[src/rtl/div_issue_ctrl.sv]
// rtl/div_issue_ctrl.sv - EX-stage issue, stall and result control for the multi-cycle divider
// Optional DIV_RESULT_CACHE_EN: last-result cache that bypasses the divider on an operand match.
module div_issue_ctrl #(
    parameter int XLEN = 32
) (
    input  logic            clk,
    input  logic            rst,
    input  logic            ex_valid,
    input  logic [2:0]      ex_funct3,
    input  logic [XLEN-1:0] rs1_data,
    input  logic [XLEN-1:0] rs2_data,
    input  logic            flush,
    output logic            ex_stall,
    output logic [XLEN-1:0] result,
    output logic            result_valid,
    output logic            div_start,
    output logic [2:0]      div_op,
    output logic [XLEN-1:0] dividend,
    output logic [XLEN-1:0] divisor,
    input  logic [XLEN-1:0] quotient,
    input  logic [XLEN-1:0] remainder,
    input  logic            div_done
);
    typedef enum logic [1:0] {IDLE, WAIT, DONE, DRAIN} state_t;

    state_t          state;
    logic            req;
    logic            cache_hit;
    logic [XLEN-1:0] cache_result;

    assign req = ex_valid & ex_funct3[2] & ~flush;

`ifdef DIV_RESULT_CACHE_EN
    logic            c_valid;
    logic            c_unsigned;
    logic [XLEN-1:0] c_rs1;
    logic [XLEN-1:0] c_rs2;
    logic [XLEN-1:0] c_quot;
    logic [XLEN-1:0] c_rem;

    assign cache_hit = c_valid & (rs1_data == c_rs1) & (rs2_data == c_rs2)
                     & (ex_funct3[0] == c_unsigned);
    assign cache_result = ex_funct3[1] ? c_rem : c_quot;

    // Only a completed, unflushed division may populate the cache.
    always_ff @(posedge clk) begin
        if (rst) begin
            c_valid    <= 1'b0;
            c_unsigned <= 1'b0;
            c_rs1      <= '0;
            c_rs2      <= '0;
            c_quot     <= '0;
            c_rem      <= '0;
        end else if (state == WAIT && div_done && !flush) begin
            c_valid    <= 1'b1;
            c_unsigned <= div_op[0];
            c_rs1      <= dividend;
            c_rs2      <= divisor;
            c_quot     <= quotient;
            c_rem      <= remainder;
        end
    end
`else
    assign cache_hit    = 1'b0;
    assign cache_result = '0;
`endif

    always_comb begin
        ex_stall = 1'b0;
        case (state)
            IDLE:    ex_stall = req & ~cache_hit;
            WAIT:    ex_stall = 1'b1;
            DRAIN:   ex_stall = req;
            default: ex_stall = 1'b0;
        endcase
    end

    always_ff @(posedge clk) begin
        if (rst) begin
            state        <= IDLE;
            div_start    <= 1'b0;
            result_valid <= 1'b0;
            result       <= '0;
            dividend     <= '0;
            divisor      <= '0;
            div_op       <= '0;
        end else begin
            div_start    <= 1'b0;
            result_valid <= 1'b0;
            case (state)
                IDLE: begin
                    if (req) begin
                        if (cache_hit) begin
                            result       <= cache_result;
                            result_valid <= 1'b1;
                            state        <= DONE;
                        end else begin
                            dividend  <= rs1_data;
                            divisor   <= rs2_data;
                            div_op    <= ex_funct3;
                            div_start <= 1'b1;
                            state     <= WAIT;
                        end
                    end
                end
                WAIT: begin
                    if (div_done) begin
                        if (flush) begin
                            state <= IDLE;
                        end else begin
                            result       <= div_op[1] ? remainder : quotient;
                            result_valid <= 1'b1;
                            state        <= DONE;
                        end
                    end else if (flush) begin
                        state <= DRAIN;
                    end
                end
                DONE: state <= IDLE;
                // The divider is still working on the killed request; wait it out before relaunching.
                DRAIN: begin
                    if (div_done) state <= IDLE;
                end
                default: state <= IDLE;
            endcase
        end
    end
endmodule

[config.mk]
export PLATFORM = ihp-sg13g2
export DESIGN_NAME = div_issue_ctrl
export DESIGN_NICKNAME = d
export VERILOG_FILES = /design/src/rtl/div_issue_ctrl.sv
export SDC_FILE = /design/constraint.sdc
export NUM_CORES = 1
export LEC_CHECK = 0
export ABC_CLOCK_PERIOD_IN_PS = 1670
export BUFFER_PORTS_ARGS = -buffer_cell sg13g2_buf_2
export CAP_MARGIN = 20
export CORE_ASPECT_RATIO = 1.1
export CORE_MARGIN = 17
export CORE_UTILIZATION = 45
export DETAILED_ROUTE_END_ITERATION = 16
export PLACE_DENSITY = 0.87
export SYNTH_ARGS = -nofsm -noshare
export SYNTH_HDL_FRONTEND = slang
export SYNTH_SLANG_ARGS = --single-unit
export TNS_END_PERCENT = 1
[constraint.sdc]
create_clock -name clk -period 1.67 [get_ports clk]
set_clock_uncertainty 0.2 [all_clocks]
set_input_delay 0 -clock clk [delete_from_list [all_inputs] [get_ports clk]]
set_output_delay 0 -clock clk [all_outputs]
set_load 0.005 [all_outputs]
==> impl_metrics.tcl, run 1 <==
set metrics [dict create \
    worstRegToRegCells 5 \
    cts_tree "built" \
    ios 238 \
    grt_start_max_net_pins 17 \
    violations "max-fanout violations" \
    postPlaceCellArea_um2 12590 \
    layout_common_cells "buf_2 (242), dlygate4sd3_1 (135), nor2b_1 (132), tiehi (103), dfrbpq_1 (102)" \
    die_width_um 173.9 \
    yosysSeqAreaShare_pct 52.11 \
    core_um2 21050 \
    cts_root_buffer "buf_8" \
    ff2ff_setup_slack_ps 80 \
    vias 5496 \
    cp_common_cell "nor3_1" \
    ys_warn_count 1 \
    ir_worst_vdd_mv 7.273 \
    syn2layout_area_growth_pct 61.10 \
    drv_fanout 1 \
    pre_cts_slack_ps 190.3 \
    final.setup.tns_ps 0 \
    clock_sinks 103 \
    layout.nets 1147 \
    drt_iter0_markers 397 \
    grt_pass1_vias 5711 \
    overflow 0 \
    relSlewSlack_pct 88.25 \
    final_layout_size_suffix_gt1_share_pct 26.33 \
    total_power_mw 6.354 \
    p_per_area_nw_per_um2 407.3 \
    finish.instance_area_um2 15600 \
    final.setup.worst_slack_ps 77.04 \
    ant_nets 0 \
    diodes 0 \
    grt_pass1_wl_um 44220 \
    crit_path_end_kind "register" \
    syn-mean-instance-area_um2 19.60 \
    detail_route.first_pass.iterations 4 \
    synthesis.area_um2 9683 \
    hpwl_um 18430 \
    cp_cell_sequence "buf_2, mux2_1, dlygate4sd3_1, nor3_1, nor3_1" \
    slew_violations 0 \
    p_seq_share_pct 54.4 \
    max_stage_delay_ps 390 \
    final_common_cell "buf_2" \
    clkSlewWorstSetupHoldPaths_ps 30 \
    htree_levels 4 \
    hp-class "primary input to register" \
    cts_setup_buffers 0 \
    drc 0 \
    drv_cap 0 \
    grt_use_total_pct 12.20 \
    drt-wirelength-per-cell_um 29.14 \
    max_freq_mhz 627.8 \
    swShare_pct 15.95 \
    min_path_cells 3 \
    cp_max_fo 8 \
    routed_via_density 5.399 \
    crit_arrival_ps 1560 \
    die_area_um2 32660 \
    worst_path_max_delay_cell "dlygate4sd3_1" \
    cts_buffer_depth 2 \
    drt-total-wl_um 29660 \
    power_frac_comb_pct 11.5 \
    die_y_um 187.9 \
    initial_core_util_pct 46.01 \
    hold_viol_final 0 \
    synthCells 494 \
    p_leak_nw 503.8 \
    layout_worst_path_cycle_share_pct 95.39 \
    switchingPower_mw 1.013 \
    finalSetupViolations 0 \
    antenna_found_initial 0 \
    path_class "register to register" \
    worstMarginPinSlew_ps 294.5 \
    whs_ps 25.43 \
    fp-row-count 40 \
    status "finished with violations" \
    port_buffers 237 \
    numCtsBuffers 17 \
    n_tap_cell 0 \
    crit_path_start_kind "register" \
    cp_data_required_time_ps 1640 \
    min_period_ps 1593 \
    rsz0062_at_grt "false" \
    intPower_mw 5.340 \
    ys_seq_elements 103 \
    p_clk_share_pct 34.2 \
    place.gp.congestion 0.6044 \
    synthDistinctLibCells 23 \
    clock_latency_ps 290 \
]
==> Yosys cell counts <==
cell / n / share of area (%)
tiehi: 1 / 0.075
buf_8: 4 / 0.97
nor3_1: 66 / 6.2
xnor2_1: 1 / 0.15
nand4_1: 1 / 0.11
and2_1: 1 / 0.094
a21o_1: 1 / 0.13
nand2_1: 1 / 0.075
nand3b_1: 1 / 0.13
nor2_1: 1 / 0.075
inv_1: 2 / 0.11
buf_1: 26 / 1.9
nor2b_1: 132 / 12
dfrbpq_1: 103 / 52
mux2_1: 98 / 18
and4_1: 1 / 0.15
o21ai_1: 1 / 0.094
nand2b_1: 1 / 0.094
a21oi_1: 34 / 3.2
buf_16: 5 / 2.3
or2_1: 1 / 0.094
nor2_2: 1 / 0.11
buf_2: 11 / 1.0
==> registers in the layout, summed over array words and instances (netlist names) <==
register / count
result: 32
div_start: 1
div_op: 3
dividend: 32
result_valid: 1
divisor: 32
state: 2
==> worst max-delay path, delay by kind of cell (launching register included) <==
| kind | cells | cell delay [ps] |
|---|---|---|
| muxes | 1 | 190 |
| buffers and inverters | 2 | 580 |
| and+or+nand+nor | 2 | 230 |
| DFF | 1 | 270 |
==> logic make-up (layout without fill, tap and decap cells) <==
logic type,after synthesis,after routing,synth area share (%)
and+or+nand+nor,207,207,19.49
DFF,103,103,52.11
muxes,98,98,18.36
buffers and inverters,48,470,6.408
AOI/OAI and AO/OA,36,36,3.410
other,1,103,0.07495
xor gates and xnor gates,1,1,0.1499
==> per-stage QoR <==
step	instances	util (%)
after global placement	857	59.81
after CTS	1018	74.08
final	1018	74.12
after global routing	1018	74.12
after detailed placement	857	59.81
after floorplan	596	-
==> final cells by class <==
class                      count  area (um^2)
clock buffer                  17        749.3
clock inverter                 9        48.99
fill                         791         5447
inverter                       2        10.89
multi-input combinational    342         4010
sequential                   103         5048
tie                          103        747.5
timing repair buffer         442         4986
==> layer usage <==
metal	vias up	GRT usage (%)	wire (um)
Metal5	-	0	46
Metal4	4	2.314	2223
Metal3	233	16.41	11550
Metal2	2551	32.34	15840
Metal1	2708	-	-
==> power by group through the flow <==
| stage | logic (mW) | clock network [mW] | registers [mW] |
|---|---|---|---|
| 6_report | 0.729 | 2.17 | 3.45 |
| 5_1_grt | 0.777 | 2.30 | 3.46 |
| 4_1_cts | 0.687 | 2.20 | 3.45 |
| 3_5_place_dp | 0.480 | 0 | 3.48 |
| 3_3_place_gp | 0.472 | 0 | 3.48 |
| 2_1_floorplan | 0.286 | 0 | 3.48 |
==> path summary, 6_finish.rpt <==
kind,startpoint,end
max,div_op[1],result[17]
min,ex_valid,divisor[10]
max reg2reg,div_op[1],result[17]
min reg2reg,div_op[2],div_op[2]
==> what timing repair did <==
action,CTS,global route
resized for setup,0,5
endpoints found under the hold margin,102,0
setup endpoints to repair,0,27
hold buffers,135,0
(Power assumes the default switching activity.)
==> run 2, diff against run 1 <==
Settings changed: BUFFER_PORTS_ARGS -buffer_cell sg13g2_buf_2 to -buffer_cell sg13g2_buf_4, CORE_ASPECT_RATIO 1.1 to unset.
==> run 2 against run 1 <==
Compared with the run above: the run still ends with max-fanout violations unresolved; worst setup slack gained 54 ps; design area grew 9.3%; sequential share of layout area shrank 2.8 points; maximum frequency grew 3.5%; critical path depth grew 1; combinational power grew 16%; largest power group unchanged; global-route usage grew 0.11 points; clock power is essentially flat; sequential cell count is the same.
==> impl_metrics.tcl, run 2 (synthesis results as in run 1) <==
set metrics [dict create \
    status "finished with violations" \
    violations "max-fanout violations" \
    worstRegToRegCells 6 \
    routed_via_density 5.338 \
    antenna_found_initial 0 \
    die_area_um2 32650 \
    ant_nets 0 \
    cts_buffer_depth 2 \
    drt_iter0_markers 414 \
    grt_use_metal2_pct 33.73 \
    vias 5461 \
    relSlewSlack_pct 89.28 \
    final.setup.worst_slack_ps 131.3 \
    die_y_um 180.7 \
    drv_cap 0 \
    min_period_ps 1539 \
    p_leak_nw 456.3 \
    min_path_cells 4 \
    drc 0 \
    clock_latency_ps 290 \
    crit_path_start_kind "register" \
    hp-start "ex_valid" \
    core_um2 21030 \
    fp-row-count 38 \
    cts_tree "built" \
    grt_pass1_wl_um 44690 \
    clkSlewWorstSetupHoldPaths_ps 30 \
    syn2layout_area_growth_pct 76.09 \
    rsz0062_at_grt "false" \
    p_per_area_nw_per_um2 379.7 \
    final_common_cell "buf_4" \
    crit_arrival_ps 1510 \
    cp_data_required_time_ps 1640 \
    cp_max_fo 8 \
    r2r-start "div_op[1]" \
    worstMarginPinSlew_ps 268.8 \
    whs_ps 85.98 \
    final_layout_size_suffix_gt1_share_pct 26.49 \
    layout_common_cells "buf_4 (239), dlygate4sd3_1 (147), nor2b_1 (132), tiehi (103), dfrbpq_1 (102)" \
    cts_setup_buffers 0 \
    port_buffers 237 \
    drv_fanout 1 \
    initial_core_util_pct 46.05 \
    die_width_um 180.7 \
    final.setup.tns_ps 0 \
    grt_use_total_pct 12.31 \
    detail_route.first_pass.iterations 5 \
    fin_cells 1023 \
    top_usage_layer "Metal2" \
    hp-class "primary input to output port" \
    place.gp.congestion 0.6038 \
    hpwl_um 19790 \
    finish.instance_area_um2 17050 \
    grt_pass1_vias 5666 \
    crit_path_end_kind "register" \
    layout.nets 1152 \
    drt-wirelength-per-cell_um 29.38 \
    utilization_pct 81.09 \
    slew_violations 0 \
    htree_levels 4 \
    clock_sinks 103 \
    numCtsBuffers 17 \
    pre_cts_slack_ps 212.5 \
    layout_worst_path_cycle_share_pct 92.14 \
    ir_worst_vdd_mv 8.641 \
    n_fill_cell 679 \
    max_freq_mhz 649.9 \
    cts_root_buffer "buf_8" \
    drt-total-wl_um 30060 \
    overflow 0 \
    worstSetupStartpoint "div_op[1]" \
    total_power_mw 6.475 \
    regArea_um2 5048 \
    top_regs "dividend: 32 flops, divisor: 32 flops, result: 32 flops" \
    multi_input_area_um2 4010 \
    n_tap_cell 0 \
    diodes 0 \
    metal4_usage_pct 1.399 \
    hold_viol_final 0 \
    postPlaceCellArea_um2 13850 \
    gr-usage-metal3_pct 16.41 \
    place_inst 850 \
    grt_start_max_net_pins 17 \
    path_class "register to register" \
    ios 238 \
    finalSetupViolations 0 \
]
run 2: changes by cell type in the layout (fill, tap and decap cells not counted):
cell           before  now
buf_4               0  239
buf_1              58   48
dlygate4sd3_1     135  147
buf_2             242    6
run 2: final timing paths:
| path | endpoint | slack [ps] |
|---|---|---|
| worst min-delay path | ex_stall | 90 |
| worst max register to register | result[23] | 130 |
| worst max-delay path | result[23] | 130 |
| worst min register to register | result[22] | 100 |
run 2: cell type report:
type	count	area share, %
clock buffers	17	4.395
inverters	2	0.06384
clock inverters	9	0.2873
tie cells	103	4.384
multi-input cells	342	23.52
flip-flops and latches	103	29.60
repair buffers	447	37.75
run 2: per-layer routing:
layer   share of wire (%)  vias up  routed length [um]
Metal1                  -     2711                   -
Metal3                 38      187               11430
Metal4                5.2        2                1555
Metal2                 57     2561               17050
Metal5              0.073        -                  22
run 2: worst max-delay path, stage by stage, from the launching register on:
cell,delay [ps]
dfrbpq_2,230
buf_8,110
buf_2,140
mux2_1,190
dlygate4sd3_1,390
nor3_1,90
nor3_1,70
run 2: power by group:
part | internal [mW] | total [mW] | switching, mW
Clock | 1.45 | 2.17 | 0.724
Sequential | 3.43 | 3.46 | 0.0290
Combinational | 0.568 | 0.845 | 0.277
run 2: timing repair:
action                                  CTS  global route
endpoints found under the setup margin    0             8
resized for setup                         0             3
hold buffers                            147             0
endpoints found under the hold margin   103             0
